===== src/rtl/uart_arb_pkg.sv =====
`default_nettype none
// ---------------------------------------------------------------------------
// uart_arb_pkg: shared types and helpers for the UART TX arbiter -- Rev 1.0
// ---------------------------------------------------------------------------
package uart_arb_pkg;

    typedef enum logic [0:0] {
        IDLE   = 1'b0,
        LOCKED = 1'b1
    } state_t;

    localparam int BYTE_W = 8;

    function automatic int rr_next(input int ptr, input int num);
        return (ptr + 1 >= num) ? 0 : ptr + 1;
    endfunction

endpackage
`default_nettype wire


===== src/rtl/uart_tx_arbiter_rr_pick.sv =====
`default_nettype none
// ---------------------------------------------------------------------------
// rr_pick: rotating-priority selector, first request at or above ptr wins -- Rev 1.0
// ---------------------------------------------------------------------------
module rr_pick #(
    parameter int N  = 4,
    parameter int IW = 2
) (
    input  logic [N-1:0]  req,
    input  logic [IW-1:0] ptr,
    output logic [N-1:0]  gnt,
    output logic [IW-1:0] idx
);

    logic [IW-1:0] j;

    // Scan from farthest to nearest so the closest request to ptr is written last.
    always_comb begin
        gnt = '0;
        idx = '0;
        j   = '0;
        for (int k = N - 1; k >= 0; k--) begin
            j = IW'((int'(ptr) + k) % N);
            if (req[j]) begin
                gnt    = '0;
                gnt[j] = 1'b1;
                idx    = j;
            end
        end
    end

endmodule
`default_nettype wire


===== src/rtl/uart_tx_arbiter.sv =====
`default_nettype none
// ---------------------------------------------------------------------------
// uart_tx_arbiter: shares one UART TX byte port among NUM_REQ requesters -- Rev 1.0
// ---------------------------------------------------------------------------
module uart_tx_arbiter
    import uart_arb_pkg::*;
#(
    parameter int NUM_REQ         = 4,
    parameter int MAX_BURST       = 16,
    parameter int GAP_TIMEOUT     = 64,
    parameter int CTS_SYNC_STAGES = 2
) (
    input  logic                      io_clock,
    input  logic                      io_reset_n,
    input  logic [NUM_REQ-1:0]        io_req_valid,
    input  logic [NUM_REQ*BYTE_W-1:0] io_req_data,
    input  logic [NUM_REQ-1:0]        io_req_last,
    output logic [NUM_REQ-1:0]        io_req_ready,
    output logic                      io_tx_valid,
    output logic [BYTE_W-1:0]         io_tx_data,
    input  logic                      io_tx_ready,
    input  logic                      io_cts_n,
    output logic [NUM_REQ-1:0]        io_grant,
    output logic                      io_busy
);

    localparam int IW = $clog2(NUM_REQ);
    localparam int CW = $clog2(MAX_BURST + 1);
    localparam int GW = (GAP_TIMEOUT > 1) ? $clog2(GAP_TIMEOUT) : 1;

    state_t                     state;
    state_t                     state_nxt;
    logic [CTS_SYNC_STAGES-1:0] cts_sync;
    logic                       cts_ok;
    logic [NUM_REQ-1:0]         grant_vec;
    logic [IW-1:0]              grant_idx;
    logic [IW-1:0]              rr_ptr;
    logic [NUM_REQ-1:0]         pick_gnt;
    logic [IW-1:0]              pick_idx;
    logic                       out_full;
    logic [BYTE_W-1:0]          out_data;
    logic [CW-1:0]              byte_cnt;
    logic [GW-1:0]              gap_cnt;
    logic                       valid_g;
    logic                       last_g;
    logic [BYTE_W-1:0]          data_g;
    logic                       accept;
    logic                       gap_end;
    logic                       do_release;

    rr_pick #(
        .N  (NUM_REQ),
        .IW (IW)
    ) u_pick (
        .req (io_req_valid),
        .ptr (rr_ptr),
        .gnt (pick_gnt),
        .idx (pick_idx)
    );

    assign cts_ok  = ~cts_sync[CTS_SYNC_STAGES-1];
    assign valid_g = io_req_valid[grant_idx];
    assign last_g  = io_req_last[grant_idx];
    assign data_g  = io_req_data[int'(grant_idx)*BYTE_W +: BYTE_W];
    assign accept  = |(io_req_valid & io_req_ready);
    assign gap_end = (GAP_TIMEOUT > 0) && !valid_g && (gap_cnt == GW'(GAP_TIMEOUT - 1));

    // Flops reset to "not clear" so nothing is accepted until CTS has propagated.
    always_ff @(posedge io_clock) begin
        if (!io_reset_n) begin
            cts_sync <= '1;
        end else begin
            cts_sync <= {cts_sync[CTS_SYNC_STAGES-2:0], io_cts_n};
        end
    end

    always_ff @(posedge io_clock) begin
        if (!io_reset_n) begin
            state <= IDLE;
        end else begin
            state <= state_nxt;
        end
    end

    always_comb begin
        state_nxt  = state;
        do_release = 1'b0;
        case (state)
            IDLE: begin
                if (|io_req_valid) begin
                    state_nxt = LOCKED;
                end
            end
            LOCKED: begin
                do_release = (accept && (last_g || byte_cnt == CW'(MAX_BURST - 1))) || gap_end;
                if (do_release) begin
                    state_nxt = IDLE;
                end
            end
            default: state_nxt = IDLE;
        endcase
    end

    always_comb begin
        io_req_ready = '0;
        if (state == LOCKED && cts_ok && (!out_full || io_tx_ready)) begin
            io_req_ready = grant_vec;
        end
        io_grant    = grant_vec;
        io_tx_valid = out_full;
        io_tx_data  = out_data;
        io_busy     = (state == LOCKED) || out_full;
    end

    // Release does not wait for the output register; it drains independently.
    always_ff @(posedge io_clock) begin
        if (!io_reset_n) begin
            grant_vec <= '0;
            grant_idx <= '0;
            rr_ptr    <= '0;
            out_full  <= 1'b0;
            out_data  <= '0;
            byte_cnt  <= '0;
            gap_cnt   <= '0;
        end else begin
            if (state == IDLE && |io_req_valid) begin
                grant_vec <= pick_gnt;
                grant_idx <= pick_idx;
            end else if (do_release) begin
                grant_vec <= '0;
                rr_ptr    <= IW'(rr_next(int'(grant_idx), NUM_REQ));
            end

            if (accept) begin
                out_full <= 1'b1;
                out_data <= data_g;
            end else if (io_tx_ready) begin
                out_full <= 1'b0;
            end

            if (do_release) begin
                byte_cnt <= '0;
            end else if (accept) begin
                byte_cnt <= byte_cnt + 1'b1;
            end

            if (do_release || state != LOCKED || valid_g) begin
                gap_cnt <= '0;
            end else begin
                gap_cnt <= gap_cnt + 1'b1;
            end
        end
    end

endmodule
`default_nettype wire


===== config.mk =====
export PLATFORM = asap7
export DESIGN_NAME = uart_tx_arbiter
export DESIGN_NICKNAME = d
export VERILOG_FILES = /design/src/rtl/uart_arb_pkg.sv /design/src/rtl/uart_tx_arbiter_rr_pick.sv /design/src/rtl/uart_tx_arbiter.sv
export SDC_FILE = /design/constraint.sdc
export NUM_CORES = 1
export LEC_CHECK = 0
export BUFFER_PORTS_ARGS = -buffer_cell BUFx2_ASAP7_75t_R
export CORE_MARGIN = 1
export CORE_UTILIZATION = 35
export CORNER = BC
export DETAILED_ROUTE_END_ITERATION = 7
export HOLD_SLACK_MARGIN = 8.0
export PLACE_DENSITY_LB_ADDON = 0.05
export SETUP_SLACK_MARGIN = 40.0
export SYNTH_ARGS = -nofsm -noshare
export SYNTH_HDL_FRONTEND = slang
export SYNTH_SLANG_ARGS = --single-unit

===== constraint.sdc =====
# times in ps, capacitances in fF
create_clock -name io_clock -period 180 [get_ports io_clock]
set_input_delay 18 -clock io_clock [delete_from_list [all_inputs] [get_ports io_clock]]
set_output_delay 18 -clock io_clock [all_outputs]
set_load 1 [all_outputs]

===== asap7_excerpts/config.mk =====
# Excerpt of asap7/config.mk
# The design's config.mk overrides what is set with ?=.
export DONT_USE_CELLS          = *x1p*_ASAP7* *xp*_ASAP7*
export DONT_USE_CELLS          += SDF* ICG*
export PLACE_DENSITY ?= 0.60
export MIN_ROUTING_LAYER       ?= M2
export MIN_CLK_ROUTING_LAYER   ?= M4
export MAX_ROUTING_LAYER       ?= M7

===== asap7_excerpts/tech.lef =====
# Excerpt of asap7/lef/asap7_tech_1x_201209.lef
LAYER M1
  TYPE ROUTING ;
  DIRECTION VERTICAL ;
  PITCH 0.036 ;
  WIDTH 0.018 ;
END M1
LAYER M2
  TYPE ROUTING ;
  DIRECTION HORIZONTAL ;
  WIDTH 0.018 ;
  PITCH 0.045 0.036 ;
END M2
LAYER M3
  TYPE ROUTING ;
  DIRECTION VERTICAL ;
  PITCH 0.036 ;
  WIDTH 0.018 ;
END M3
LAYER M4
  TYPE ROUTING ;
  DIRECTION HORIZONTAL ;
  PITCH 0.048 ;
  WIDTH 0.024 ;
END M4
LAYER M5
  TYPE ROUTING ;
  DIRECTION VERTICAL ;
  PITCH 0.048 ;
  WIDTH 0.024 ;
END M5
LAYER M6
  TYPE ROUTING ;
  DIRECTION HORIZONTAL ;
  PITCH 0.064 ;
  WIDTH 0.032 ;
END M6
LAYER M7
  TYPE ROUTING ;
  DIRECTION VERTICAL ;
  PITCH 0.064 ;
  WIDTH 0.032 ;
  TYPE ROUTING ;
  DIRECTION VERTICAL ;
END M7
# Excerpt of asap7/lef/asap7sc7p5t_28_R_1x_220121a.lef
SITE asap7sc7p5t
  CLASS CORE ;
  SIZE 0.054 BY 0.270 ;
END asap7sc7p5t

===== asap7_excerpts/setRC.tcl =====
# Excerpt of asap7/setRC.tcl
# kohm/um and fF/um, for estimates until the routed wires are extracted.
set_layer_rc -layer M2 -resistance 4.62311E-02 -capacitance 1.84542E-01
set_layer_rc -layer M3 -resistance 3.63251E-02 -capacitance 1.53955E-01
set_layer_rc -layer M4 -resistance 2.03083E-02 -capacitance 1.89434E-01
set_layer_rc -layer M5 -resistance 1.93005E-02 -capacitance 1.71593E-01
set_layer_rc -layer M6 -resistance 1.18619E-02 -capacitance 1.76146E-01
set_layer_rc -layer M7 -resistance 1.25311E-02 -capacitance 1.47030E-01
set_wire_rc -signal -resistance 3.23151E-02 -capacitance 1.73323E-01
set_wire_rc -clock -resistance 5.13971E-02 -capacitance 1.44549E-01

===== asap7_excerpts/cells.lib =====
/* Excerpt of the cell library that the flow read, with its values unchanged. It holds, for a
   selection of cell families, the type with the most instances after synthesis (run 1). It also
   covers part of the worst setup path after layout (run 1). Some of that path's arcs have their
   delay table, with only the index points near the path's slews and loads. Where several tables fit
   an arc's edges, the slowest sets its delay; tables that set no delay on this path are left out.
   Further tables are examples, with their first few index points only. All files have the units and
   conditions of the first. Everything else is left out. */
/* asap7/lib/NLDM/asap7sc7p5t_AO_RVT_FF_nldm_211120.lib.gz */
library (asap7sc7p5t_AO_RVT_FF_nldm_211120) {
  delay_model : table_lookup;
  capacitive_load_unit (1,ff);
  leakage_power_unit : "1pW";
  time_unit : "1ps";
  voltage_unit : "1V";
  nom_temperature : 0;
  nom_voltage : 0.77;
  operating_conditions (PVT_0P77V_0C) {
    process : 1;
    temperature : 0;
    voltage : 0.77;
  }
  lu_table_template (delay_template_7x7_x1) {
    variable_1 : input_net_transition;
    variable_2 : total_output_net_capacitance;
  }
  cell (AO21x1_ASAP7_75t_R) {
    area : 0.08748;
    leakage_power () {
      value : 82.0151;
    }
    pin (Y) {
      direction : output;
      function : "(A1 * A2) + (B)";
    }
    pin (A1) {
      direction : input;
      capacitance : 0.620008;
      rise_capacitance : 0.620008;
      fall_capacitance : 0.611597;
    }
    pin (A2) {
      direction : input;
      capacitance : 0.634173;
      rise_capacitance : 0.634173;
      fall_capacitance : 0.634001;
    }
    pin (B) {
      direction : input;
      capacitance : 0.634463;
      rise_capacitance : 0.626818;
      fall_capacitance : 0.634463;
    }
  }
  cell (AOI221x1_ASAP7_75t_R) {
    area : 0.20412;
    pin (Y) {
      direction : output;
      function : "(!A1 * !B1 * !C) + (!A1 * !B2 * !C) + (!A2 * !B1 * !C) + (!A2 * !B2 * !C)";
      timing () {
        related_pin : "C";
        timing_sense : negative_unate;
        timing_type : combinational;
        when : "(A1 * !A2 * B1 * !B2)";
        cell_rise (delay_template_7x7_x1) {
          index_1 ("10, 20, 40");
          index_2 ("2.88, 5.76");
          values ( \
            "18.7567, 29.6248", \
            "21.6599, 32.5438", \
            "27.2505, 38.5289" \
          );
        }
      }
    }
    pin (A1) {
      direction : input;
      capacitance : 0.975663;
      rise_capacitance : 0.958602;
      fall_capacitance : 0.975663;
    }
    pin (A2) {
      direction : input;
      capacitance : 0.929709;
      rise_capacitance : 0.919729;
      fall_capacitance : 0.929709;
    }
    pin (B1) {
      direction : input;
      capacitance : 0.978058;
      rise_capacitance : 0.962469;
      fall_capacitance : 0.978058;
    }
    pin (B2) {
      direction : input;
      capacitance : 0.937198;
      rise_capacitance : 0.927948;
      fall_capacitance : 0.937198;
    }
    pin (C) {
      direction : input;
      capacitance : 0.953341;
      rise_capacitance : 0.953341;
      fall_capacitance : 0.952166;
    }
  }
}
/* asap7/lib/NLDM/asap7sc7p5t_INVBUF_RVT_FF_nldm_220122.lib.gz */
library (asap7sc7p5t_INVBUF_RVT_FF_nldm_211120) {
  lu_table_template (delay_template_7x7_x1) {
    variable_1 : input_net_transition;
    variable_2 : total_output_net_capacitance;
  }
  cell (BUFx6f_ASAP7_75t_R) {
    area : 0.1458;
    pin (Y) {
      direction : output;
      function : "A";
      timing () {
        related_pin : "A";
        timing_sense : positive_unate;
        timing_type : combinational;
        cell_rise (delay_template_7x7_x1) {
          index_1 ("20, 40");
          index_2 ("5.76, 11.52");
          values ( \
            "17.0001, 19.9247", \
            "20.5212, 23.5191" \
          );
        }
      }
    }
    pin (A) {
      direction : input;
      capacitance : 1.33316;
      rise_capacitance : 1.33316;
      fall_capacitance : 1.32962;
    }
  }
  cell (INVx4_ASAP7_75t_R) {
    area : 0.08748;
    pin (Y) {
      direction : output;
      function : "!A";
      timing () {
        related_pin : "A";
        timing_sense : negative_unate;
        timing_type : combinational;
        cell_fall (delay_template_7x7_x1) {
          index_1 ("10, 20");
          index_2 ("2.88, 5.76, 11.52");
          values ( \
            "5.67323, 7.83062, 11.2904", \
            "7.1301, 9.94438, 14.2799" \
          );
        }
      }
    }
    pin (A) {
      direction : input;
      capacitance : 2.5933;
      rise_capacitance : 2.5933;
      fall_capacitance : 2.58961;
    }
  }
}
/* asap7/lib/NLDM/asap7sc7p5t_OA_RVT_FF_nldm_211120.lib.gz */
library (asap7sc7p5t_OA_RVT_FF_nldm_211120) {
  lu_table_template (delay_template_7x7_x1) {
    variable_1 : input_net_transition;
    variable_2 : total_output_net_capacitance;
  }
  cell (OA211x2_ASAP7_75t_R) {
    area : 0.11664;
    pin (Y) {
      direction : output;
      function : "(A1 * B * C) + (A2 * B * C)";
      timing () {
        related_pin : "A1";
        timing_sense : positive_unate;
        timing_type : combinational;
        cell_fall (delay_template_7x7_x1) {
          index_1 ("5, 10, 20");
          index_2 ("1.44, 2.88");
          values ( \
            "22.3442, 25.1284", \
            "23.382, 26.1797", \
            "25.5373, 28.3181" \
          );
        }
      }
    }
    pin (A1) {
      direction : input;
      capacitance : 0.541166;
      rise_capacitance : 0.536639;
      fall_capacitance : 0.541166;
    }
    pin (A2) {
      direction : input;
      capacitance : 0.570419;
      rise_capacitance : 0.570067;
      fall_capacitance : 0.570419;
    }
    pin (B) {
      direction : input;
      capacitance : 0.437017;
      rise_capacitance : 0.437017;
      fall_capacitance : 0.430291;
    }
    pin (C) {
      direction : input;
      capacitance : 0.447261;
      rise_capacitance : 0.447261;
      fall_capacitance : 0.439142;
    }
  }
}
/* asap7/lib/NLDM/asap7sc7p5t_SIMPLE_RVT_FF_nldm_211120.lib.gz */
library (asap7sc7p5t_SIMPLE_RVT_FF_nldm_250407) {
  lu_table_template (delay_template_7x7) {
    variable_1 : input_net_transition;
    variable_2 : total_output_net_capacitance;
  }
  power_lut_template (power_template_7x7) {
    variable_1 : input_transition_time;
    variable_2 : total_output_net_capacitance;
  }
  cell (AND2x2_ASAP7_75t_R) {
    area : 0.08748;
    cell_leakage_power : 91.3895;
    leakage_power () {
      value : 91.3895;
    }
    pin (Y) {
      direction : output;
      function : "(A * B)";
      internal_power () {
        related_pin : "B";
        rise_power (power_template_7x7) {
          index_1 ("5, 10, 20");
          index_2 ("1.44, 2.88, 5.76");
          values ( \
            "0.577474, 0.596758, 0.615319", \
            "0.568742, 0.585598, 0.606037", \
            "0.557753, 0.568179, 0.590072" \
          );
        }
      }
    }
    pin (A) {
      direction : input;
      capacitance : 0.565527;
      rise_capacitance : 0.565527;
      fall_capacitance : 0.554236;
    }
    pin (B) {
      direction : input;
      capacitance : 0.577011;
      rise_capacitance : 0.576139;
      fall_capacitance : 0.577011;
    }
  }
  cell (AND4x2_ASAP7_75t_R) {
    area : 0.11664;
    pin (Y) {
      direction : output;
      function : "(A * B * C * D)";
      timing () {
        related_pin : "B";
        timing_sense : positive_unate;
        timing_type : combinational;
        cell_rise (delay_template_7x7) {
          index_1 ("10, 20, 40");
          index_2 ("1.44, 2.88, 5.76");
          values ( \
            "26.0284, 29.3006, 34.6245", \
            "28.0405, 31.3066, 36.6259", \
            "31.7898, 35.1173, 40.4947" \
          );
        }
      }
    }
    pin (A) {
      direction : input;
      capacitance : 0.656848;
      rise_capacitance : 0.655768;
      fall_capacitance : 0.656848;
    }
    pin (B) {
      direction : input;
      capacitance : 0.613642;
      rise_capacitance : 0.613642;
      fall_capacitance : 0.602716;
    }
    pin (C) {
      direction : input;
      capacitance : 0.611367;
      rise_capacitance : 0.611367;
      fall_capacitance : 0.600087;
    }
    pin (D) {
      direction : input;
      capacitance : 0.629098;
      rise_capacitance : 0.629098;
      fall_capacitance : 0.616871;
    }
  }
}
/* asap7/lib/NLDM/asap7sc7p5t_SEQ_RVT_FF_nldm_220123.lib */
library (asap7sc7p5t_SEQ_RVT_FF_nldm_220123) {
  lu_table_template (delay_template_7x7) {
    variable_1 : input_net_transition;
    variable_2 : total_output_net_capacitance;
  }
  power_lut_template (passive_power_template_7x1) {
    variable_1 : input_transition_time;
  }
  cell (DFFHQNx1_ASAP7_75t_R) {
    area : 0.2916;
    leakage_power () {
      value : 150.698;
    }
    pin (QN) {
      direction : output;
      function : "IQN";
    }
    pin (CLK) {
      direction : input;
      capacitance : 0.52201;
      rise_capacitance : 0.517449;
      fall_capacitance : 0.52201;
      internal_power () {
        when : "(!D * !QN)";
        fall_power (passive_power_template_7x1) {
          index_1 ("5, 10, 20");
          values ( \
            "0.729938, 0.724046, 0.718802" \
          );
        }
      }
    }
    pin (D) {
      direction : input;
      capacitance : 0.62135;
      rise_capacitance : 0.62135;
      fall_capacitance : 0.619256;
    }
    ff (IQN,IQNN) {
      clocked_on : "CLK";
      next_state : "!D";
    }
  }
  cell (DFFHQNx2_ASAP7_75t_R) {
    area : 0.30618;
    pin (QN) {
      direction : output;
      function : "IQN";
      timing () {
        related_pin : "CLK";
        timing_sense : non_unate;
        timing_type : rising_edge;
        cell_rise (delay_template_7x7) {
          index_1 ("10, 20, 40");
          index_2 ("1.44, 2.88, 5.76");
          values ( \
            "40.9389, 44.7913, 50.9558", \
            "43.5267, 47.3786, 53.5183", \
            "47.2823, 51.1412, 57.2802" \
          );
        }
      }
    }
    pin (CLK) {
      direction : input;
      capacitance : 0.521959;
      rise_capacitance : 0.517415;
      fall_capacitance : 0.521959;
    }
    pin (D) {
      direction : input;
      capacitance : 0.621553;
      rise_capacitance : 0.621553;
      fall_capacitance : 0.619432;
    }
    ff (IQN,IQNN) {
      clocked_on : "CLK";
      next_state : "!D";
    }
  }
}

Cells and area after synthesis (run 1), for the excerpt's cell types --
Cells by type:
- AND2x2 | count 38, area of all instances 3.324 µm²
- DFFHQNx1 | count 31, area of all instances 9.040 µm²
- AO21x1 | count 24, area of all instances 2.100 µm²
- OA211x2 | count 16, area of all instances 1.866 µm²
- BUFx6f | count 6, area of all instances 0.875 µm²
- AND4x2 | count 3, area of all instances 0.350 µm²
- AOI221x1 | count 2, area of all instances 0.408 µm²
- INVx4 | count 1, area of all instances 0.087 µm²
- other types (23) | count 116, area of all instances 10.979 µm²
- all cells | count 237, area of all instances 29.029 µm²

Cell delays on the worst setup path of the routed design (run 1) --
Loads are pin plus wire capacitance. Wire resistance can move a delay away from a plain table lookup.
Launch: path type register to register, clock arrival at the launching flip-flop 37.2 ps
Arc by arc:
- DFFHQNx2 | timing arc CLK->QN, edges rise->rise, wire delay to the input 0.0 ps, slew at the input 23.0 ps, load capacitance 3.47 fF, cell delay 49.1 ps, arrival at the output 86.3 ps
- BUFx6f | timing arc A->Y, edges rise->rise, wire delay to the input 0.2 ps, slew at the input 22.2 ps, load capacitance 6.12 fF, cell delay 17.4 ps, arrival at the output 104.0 ps
- INVx4 | timing arc A->Y, edges rise->fall, wire delay to the input 0.5 ps, slew at the input 10.1 ps, load capacitance 2.70 fF, cell delay 5.5 ps, arrival at the output 109.9 ps
- OA211x2 | timing arc A1->Y, edges fall->fall, wire delay to the input 0.1 ps, slew at the input 6.2 ps, load capacitance 1.11 fF, cell delay 21.9 ps, arrival at the output 132.0 ps
- AOI221x1 | timing arc C->Y, edges fall->rise, wire delay to the input 0.1 ps, slew at the input 10.3 ps, load capacitance 3.90 fF, cell delay 22.5 ps, arrival at the output 154.6 ps
- OA22x2 | timing arc A2->Y, edges rise->rise, wire delay to the input 0.3 ps, slew at the input 41.3 ps, load capacitance 4.96 fF, cell delay 30.2 ps, arrival at the output 185.1 ps
- AND4x2 | timing arc B->Y, edges rise->rise, wire delay to the input 0.8 ps, slew at the input 20.2 ps, load capacitance 0.65 fF, cell delay 26.3 ps, arrival at the output 212.2 ps
At the end point: arrival 212.3 ps, data required time 209.4 ps, slack -2.8 ps

==> flow_summary.json, run 1 <==
{
  "outcome": "finished with violations",
  "violations": "setup timing",
  "die_x_um": 11.11,
  "relSlewSlack_pct": 85.56,
  "synth_cell_types": 31,
  "first_pass_iters": 3,
  "hold_viol": 0,
  "min_period_ps": 182.8,
  "netlist_area_sq_um": 29.03,
  "cts_tree": "built",
  "ys.flop_type": "DFFHQNx1",
  "clockBufferDepth": 2,
  "slowest_delay_ps": 49,
  "cts.clk_slew.worst_paths_ps": 23,
  "cts.sinks": 31,
  "powerDensity_mw_per_mm2": 17660,
  "netlist_top_cells_area": "DFFHQNx1, AND2x2, AO21x1",
  "hpwl_um": 509,
  "syn-mean-instance-area_sq_um": 0.1225,
  "netlist_instances": 237,
  "htreeDepth": 2,
  "hp-start": "io_req_valid[2]",
  "grt-ovfl-total": 0,
  "start_util_pct": 35.91,
  "core_area_sq_um": 80.83,
  "placed_cell_area_sq_um": 36.67,
  "max_freq_ghz": 5.469,
  "rsz0062_at_grt": "true",
  "multi_input_area_sq_um": 17.71,
  "worstSetupPathType": "reg -> reg",
  "port_buffers": 61,
  "fin_nets": 385,
  "worst_pin_slew_ps": 46.20,
  "fin_ws_ps": -2.844,
  "grt_start_max_net_pins": 18,
  "crit_path_end_kind": "flip-flop",
  "drv_cap": 0,
  "viasPerCell": 6.027,
  "min-delay-path-class": "in -> reg",
  "synth.top_cells.by_count": "AND2x2, DFFHQNx1, AO21x1",
  "p_leak_nw": 30.69,
  "drv_slew": 0,
  "track_usage_pct": 6.771,
  "ioPinCount": 62,
  "grt_pass1_wl_um": 1065,
  "wl_m4_um": 46,
  "nFillCells": 505,
  "die_h_um": 11.11,
  "yosysMostFrequentCell": "AND2x2",
  "fin_util_pct": 50.18,
  "wl_per_cell_um": 1.630,
  "r2r_start": "grant_idx[0]",
  "dr_wl_m3_um": 282,
  "seq_area_sq_um": 9.083,
  "synth_seq_cells": 31,
  "design_area_sq_um": 40.56,
  "dieArea_sq_um": 123.4,
  "arrival_ps": 212,
  "rows": 33,
  "total_power_mw": 0.7165,
  "slowest_stage": "DFFHQNx2",
  "grt_pass1_vias": 2387,
  "worstSetupStartpointType": "flip-flop",
  "yosys_warnings": 1,
  "drt-m2-wl_um": 287,
  "netlist.top_cell.by_area": "DFFHQNx1",
  "cp-startpoint": "grant_idx[0]",
  "syn_to_final_growth_pct": 39.73,
  "via_count": 2459,
  "layout-drive-gt1-share_pct": 66.37,
  "antenna_left": 0,
  "crit_required_ps": 209,
  "wl_um": 665,
  "numCtsBuffers": 5,
  "drcViolationCount": 0,
  "antenna_cells": 0,
  "synth-async-reset-ratio_pct": 0,
  "fin_skew_ps": 3.780,
  "whs_ps": 10.20,
  "fin_crit_sh_pct": 101.6,
  "globalplace.congestion": 0.5219,
  "clk_latency_ps": 38,
  "crit_path_max_fanout": 6,
  "synth_top_cell_area_share_pct": 31.14,
  "worstPathCellList": "BUFx6f > INVx4 > OA211x2 > AOI221x1 > OA22x2 > AND4x2",
  "setup_violations": 11,
  "drt_iter0_markers": 50,
  "worst_ir_drop_vdd_mv": 4.079,
  "cts_root_buf": "BUFx2",
  "ys_seq_area_share_pct": 31.14,
  "synth.net_count": 281
}
[what timing repair did]
item | 4_1_cts | 5_1_grt
cloned | 1 | 1
pin swaps | 9 | 5
hold endpoints to repair | 7 | 0
hold buffers | 8 | 0
setup endpoints to repair | 34 | 34
setup buffers | 10 | 1
gates resized for setup | 20 | 4
[per-layer routing]
layer / track usage (%) / vias up / share of wire, %
M1: - / 1024 / -
M2: 15.97 / 1283 / 43
M3: 11.45 / 107 / 42
M4: 2.365 / 45 / 6.9
M5: 3.652 / 0 / 7.4
M6: 0 / 0 / 0
M7: 0 / - / 0
[area by class of cell]
cell class	count	share of cell area, %
Clock buffer	8	2.624
Inverter	24	2.983
Multi-Input combinational cell	166	43.67
Sequential cell	31	22.39
Tap cell	66	4.745
Timing Repair Buffer	113	23.58
[where the power goes]
part / total (mW) / switching, mW / leakage, nW / internal (mW)
clock: 0.245 / 0.0955 / 0.902 / 0.149
sequential: 0.275 / 0.00573 / 5.17 / 0.269
combinational: 0.197 / 0.0804 / 24.6 / 0.116
total: 0.716 / 0.182 / 30.7 / 0.535
[placed cells by master (no fill, tap or decap), types with 2 or more instances in the layout]
| master | n |
|---|---|
| OR2x2 | 12 |
| AND2x4 | 5 |
| AOI21x1 | 3 |
| INVx1 | 19 |
| BUFx3 | 40 |
| INVx3 | 2 |
| OA211x2 | 16 |
| AO32x1 | 4 |
| AO221x1 | 3 |
| AND4x2 | 3 |
| AND2x2 | 33 |
| XOR2x2 | 4 |
| DFFHQNx1 | 28 |
| INVx4 | 2 |
| NOR2x1 | 2 |
| AND3x1 | 7 |
| OA221x2 | 2 |
| DFFHQNx2 | 3 |
| NAND2x1 | 7 |
| OR2x4 | 2 |
| BUFx2 | 69 |
| OA21x2 | 13 |
| AO21x1 | 24 |
| BUFx6f | 7 |
| BUFx12 | 3 |
| XNOR2x2 | 2 |
| AOI221x1 | 2 |
| OA22x2 | 2 |
| AO22x1 | 3 |
| OAI21x1 | 11 |
[state kept, by name, summed over array words and instances (netlist names)]
signal and count:
byte_cnt 5, cts_sync 2, gap_cnt 6, grant_idx 2
io_grant 4, io_tx_data 8, io_tx_valid 1, rr_ptr 2
state 1
[worst max-delay path: cells and delay by family (launching register included)]
family | cells | cell delay [ps]
simple gates | 1 | 26
flops | 1 | 49
compound gates | 3 | 75
buf+inv | 2 | 23
[cells by family (layout without fill, tap and decap cells)]
logic type      Yosys count  after routing  share of synthesized area [%]
compound gates           82             83                          31.84
flops                    31             31                          31.14
xor+xnor                  6              6                          3.315
simple gates             77             77                          23.96
buf+inv                  41            145                          9.744
[metrics by stage]
stage                     setup TNS, ps  std cells  setup WS [ps]
after floorplan                  -38.55        237         -8.098
after global placement           -63.23        379         -11.56
after detailed placement         -76.35        379         -12.29
after CTS                        -15.30        406         -2.749
after global routing             -83.91        408         -8.187
final                            -19.79        408         -2.844
[worst paths after layout]
| check | to | slack [ps] | depth (start not counted) |
|---|---|---|---|
| worst min-delay path | io_grant[2] | 10 | 3 |
| worst max register to register | byte_cnt[4] | -3 | 6 |
| worst min register to register | cts_sync[1] | 31 | 1 |
| worst max-delay path | byte_cnt[4] | -3 | 6 |
(Power assumes the default switching activity.)
==> run 2: changes to the inputs <==
--- a/config.mk
+++ b/config.mk
@@ -11,7 +11,7 @@
 export CORNER = BC
 export DETAILED_ROUTE_END_ITERATION = 7
 export HOLD_SLACK_MARGIN = 8.0
-export PLACE_DENSITY_LB_ADDON = 0.05
+export PLACE_DENSITY_LB_ADDON = 0.15
 export SETUP_SLACK_MARGIN = 40.0
 export SYNTH_ARGS = -nofsm -noshare
 export SYNTH_HDL_FRONTEND = slang
==> run 2 against run 1 <==
Net effect:
- the run still ends with setup timing unresolved
- sequential power is essentially flat
- clock skew shrank 1.2 ps
- count of clock-buffer cells in the layout is the same
- sequential share of layout area shrank 0.57 points
- design area grew 2.6%
- worst hold slack gained 0.69 ps
- clock power shrank 34%
- global-route usage shrank 0.085 points
- largest power group unchanged
==> flow_summary.json, run 2 (synthesis results as in run 1) <==
{
  "dr_wl_m3_um": 301,
  "antenna_cells": 0,
  "dieArea_sq_um": 123.4,
  "hold_viol": 0,
  "max_freq_ghz": 5.430,
  "crit_buf_inv": 1,
  "arrival_ps": 214,
  "drv_slew": 0,
  "rows": 33,
  "hpwl_um": 512,
  "cts_tree": "built",
  "layout_commonest_cell": "BUFx2",
  "track_usage_pct": 6.686,
  "worstSetupStartpointType": "flip-flop",
  "powerDensity_mw_per_mm2": 15490,
  "fin_nets": 386,
  "syn_to_final_growth_pct": 43.39,
  "outcome": "finished with violations",
  "fin_crit_sh_pct": 102.3,
  "wl_um": 662,
  "viasPerCell": 6.039,
  "fin_ws_ps": -4.174,
  "cts.clk_slew.worst_paths_ps": 22,
  "numCtsBuffers": 5,
  "layout-drive-gt1-share_pct": 66.18,
  "whs_ps": 10.89,
  "cp_top_family": "compound AO/OA/AOI/OAI gates",
  "drv_cap": 0,
  "min_period_ps": 184.2,
  "drt-m2-wl_um": 265,
  "cts_root_buf": "BUFx2",
  "core_area_sq_um": 80.83,
  "slowest_delay_ps": 51,
  "placed_cells": 379,
  "worst_ir_drop_vdd_mv": 4.066,
  "clockBufferDepth": 2,
  "antenna_left": 0,
  "die_h_um": 11.11,
  "grt_pass1_vias": 2465,
  "wl_m4_um": 38,
  "min-delay-path-class": "in -> reg",
  "die_x_um": 11.11,
  "fin_util_pct": 51.50,
  "top_layer": "M5",
  "cts.sinks": 31,
  "crit_path_end_kind": "flip-flop",
  "drt_iter0_markers": 39,
  "first_pass_iters": 4,
  "grt_pass1_wl_um": 1061,
  "worstPathCellList": "BUFx6f > AND2x4 > AO21x1 > AOI221x1 > OA22x2 > AND4x2",
  "wl_per_cell_um": 1.619,
  "worst_pin_slew_ps": 48.60,
  "globalplace.congestion": 0.5414,
  "violations": "setup timing",
  "grt-ovfl-total": 0,
  "nFillCells": 464,
  "setup_violations": 6,
  "largest_reg_flops": 8,
  "worstSetupPathType": "reg -> reg",
  "final_cells": 409,
  "clk_latency_ps": 37,
  "via_count": 2470,
  "htreeDepth": 2,
  "ioPinCount": 62,
  "slowest_stage": "DFFHQNx2",
  "fin_skew_ps": 2.543,
  "start_util_pct": 35.91,
  "relSlewSlack_pct": 84.81,
  "drcViolationCount": 0,
  "p_leak_nw": 32.90,
  "crit_path_max_fanout": 6,
  "total_power_mw": 0.6449,
  "crit_required_ps": 209,
  "grt_start_max_net_pins": 21,
  "mostFrequentLayoutCells": "BUFx2, BUFx3, DFFHQNx1, AO21x1, AND2x2",
  "rsz0062_at_grt": "true",
  "port_buffers": 61
}
## run 2: cell count changes in the layout (fill, tap and decap cells not counted), moves of 2 or more
cell | previous run | this run
BUFx12f | 1 | 3
BUFx6f | 7 | 14
BUFx3 | 40 | 35
AND2x2 | 33 | 21
AND2x4 | 5 | 17
BUFx12 | 3 | 0
## run 2: repair_timing
| action | CTS | global route |
|---|---|---|
| gates cloned | 2 | 0 |
| hold buffers | 6 | 0 |
| gates resized for setup | 36 | 13 |
| setup buffers | 10 | 4 |
| setup endpoints to repair | 33 | 34 |
| endpoints found under the hold margin | 5 | 0 |
| pin swaps | 22 | 17 |
## run 2: per-layer routing
metal  global-route usage, %  up-vias
M1                         -     1026
M2                     14.74     1273
M3                     12.07      118
M4                     2.102       53
M5                     3.993        0
M6                         0        0
M7                         0        -
## run 2: worst paths after layout
kind / start / end / slack (ps) / cells past startpoint
max: grant_idx[0] / byte_cnt[4] / -4 / 6
min: io_tx_ready / io_tx_valid / 11 / 4
max reg2reg: grant_idx[0] / byte_cnt[4] / -4 / 6
min reg2reg: cts_sync[0] / cts_sync[1] / 31 / 1
## run 2: stage by stage
stage	setup TNS, ps	worst slack, ps	cell area (sq um)
after floorplan	-38.55	-8.098	29.10
after global placement	-53.62	-10.51	36.61
after detailed placement	-106.2	-14.16	36.61
after CTS	-17.67	-4.223	40.71
after global routing	-93.84	-9.888	41.63
final	-13.11	-4.174	41.63
## run 2: final cells by class
class / count / area, sq um / area share [%]
clock buffers: 8 / 0.6707 / 1.611
repair buffers: 114 / 10.41 / 25.01
well taps: 66 / 1.925 / 4.623
flip-flops and latches: 31 / 9.083 / 21.82
inverters: 24 / 1.181 / 2.837
multi-input cells: 166 / 18.36 / 44.10
## run 2: report_power, final
group,switching [mW],total [mW],internal (mW)
Sequential,0.00603,0.275,0.269
Clock,0.0908,0.162,0.0710
Combinational,0.0821,0.208,0.125
Total,0.179,0.645,0.466
## run 2: worst min-delay path, cell delays in order
cell and delay, ps:
BUFx2 10, BUFx2 12, NOR2x1 5, OA21x2 15
==> run 3: changes to the inputs <==
==> constraint.sdc (replaced) <==
# times in ps, capacitances in fF
create_clock -name io_clock -period 190 [get_ports io_clock]
set_input_delay 19 -clock io_clock [delete_from_list [all_inputs] [get_ports io_clock]]
set_output_delay 19 -clock io_clock [all_outputs]
set_load 1 [all_outputs]
==> run 3 against run 2 <==
Net effect:
- the flow now finishes without violations
- sequential share of layout area grew 1.6 points
- count of clock-buffer cells in the layout is 1 lower
- first-iteration DRC count up 69%
- core utilization fell by 3.6 points
- flip-flop and latch count stayed put
- critical path type unchanged
- critical endpoint is now byte_cnt[2]
==> flow_summary.json, run 3 (synthesis results as in run 1) <==
{
  "relSlewSlack_pct": 81.39,
  "cp_top_family": "compound AO/OA/AOI/OAI gates",
  "grt_pass1_vias": 2363,
  "top_layer": "M5",
  "crit_path_end_kind": "flip-flop",
  "placed_cell_area_sq_um": 35.66,
  "drv_slew": 0,
  "outcome": "complete, no violations",
  "layout-drive-gt1-share_pct": 63.80,
  "cts_root_buf": "BUFx2",
  "die_h_um": 11.11,
  "worstPathCellList": "OR2x2 > OA211x2 > AOI221x1 > OA22x2 > AND4x2",
  "crit_buf_inv": 0,
  "max_freq_ghz": 5.466,
  "largest_reg_flops": 8,
  "layout_commonest_cell": "BUFx2",
  "clockBufferDepth": 2,
  "slowest_delay_ps": 53,
  "worstSetupPathType": "reg -> reg",
  "fin_skew_ps": 2.769,
  "fin_crit_sh_pct": 96.30,
  "drt_iter0_markers": 66,
  "rsz0062_at_grt": "true",
  "die_x_um": 11.11,
  "worst_pin_slew_ps": 59.56,
  "design_area_sq_um": 38.72,
  "track_usage_pct": 6.796,
  "antenna_left": 0,
  "wl_um": 661,
  "wl_m4_um": 45,
  "grt_pass1_wl_um": 1069,
  "clk_latency_ps": 37,
  "powerDensity_mw_per_mm2": 15260,
  "grt-ovfl-total": 0,
  "placed_cells": 369,
  "rows": 33,
  "crit_required_ps": 219,
  "fin_util_pct": 47.91,
  "hpwl_um": 500.4,
  "nFillCells": 447,
  "p_leak_nw": 28.17,
  "worstSetupStartpointType": "flip-flop",
  "cts.clk_slew.worst_paths_ps": 22,
  "via_count": 2399,
  "seq_area_sq_um": 9.054,
  "drcViolationCount": 0,
  "worst_ir_drop_vdd_mv": 3.390,
  "cts.sinks": 31,
  "slowest_stage": "DFFHQNx2",
  "first_pass_iters": 3,
  "drv_cap": 0,
  "arrival_ps": 212,
  "dieArea_sq_um": 123.4,
  "setup_violations": 0,
  "hold_viol": 0,
  "start_util_pct": 35.91,
  "min_period_ps": 183.0,
  "mostFrequentLayoutCells": "BUFx2, AND2x2, DFFHQNx1, BUFx3, AO21x1",
  "core_area_sq_um": 80.83,
  "crit_path_max_fanout": 6,
  "dr_wl_m3_um": 298,
  "cts_tree": "built",
  "multi_input_area_sq_um": 17.85,
  "antenna_cells": 0,
  "fin_nets": 370,
  "numCtsBuffers": 5,
  "drt-m2-wl_um": 259,
  "grt_start_max_net_pins": 21,
  "syn_to_final_growth_pct": 33.40,
  "wl_per_cell_um": 1.686,
  "port_buffers": 61,
  "min-delay-path-class": "in -> reg",
  "htreeDepth": 2,
  "globalplace.congestion": 0.5147,
  "viasPerCell": 6.120,
  "ioPinCount": 62,
  "final_cells": 392
}
[run 3: what timing repair did]
item	in CTS	in global routing
pin swaps	8	5
resized for setup	20	1
gates cloned	4	0
hold buffers	5	0
endpoints found under the hold margin	4	0
setup buffers	4	3
endpoints found under the setup margin	30	33
[run 3: area by class of cell]
class	instances	share of cell area, %
clock buffer	7	1.845
sequential	31	23.38
tap	66	4.970
timing repair buffer	96	20.71
multi-input combinational	168	46.08
inverter	24	3.012
[run 3: per-stage QoR]
stage               hold WS [ps]  TNS (ps)  setup slack (ps)  total power [mW]
floorplan                  18.15         0             1.902            0.3803
global placement           31.15    -2.051           -0.7556            0.4172
detailed placement         30.82    -10.14            -3.459            0.4175
CTS                        8.960         0             5.080            0.5886
global route               8.661         0             1.514            0.6075
finish                     9.691         0             7.036            0.5908
[run 3: where the power goes]
group | internal (mW) | total (mW) | switching (mW) | leakage, nW
combinational | 0.0916 | 0.163 | 0.0713 | 22.6
clock | 0.0834 | 0.167 | 0.0833 | 0.533
sequential | 0.255 | 0.261 | 0.00583 | 5.07
[run 3: path summary, 6_finish.rpt]
path	startpoint	to	slack, ps	depth (start not counted)
worst min-delay path	io_reset_n	io_grant[2]	10	3
worst max-delay path	grant_idx[0]	byte_cnt[2]	7	5
worst min register to register	cts_sync[0]	cts_sync[1]	31	1
worst max register to register	grant_idx[0]	byte_cnt[2]	7	5
[run 3: metal layers]
layer  GRT usage (%)  vias up
M1                 -      997
M2             14.92     1218
M3             12.42      130
M4             2.037       54
M5             4.027        0
M6                 0        0
M7                 0        -
[run 3: worst min-delay path, stage by stage]
cell,delay [ps]
BUFx2,15
AND3x1,13
AO32x1,13
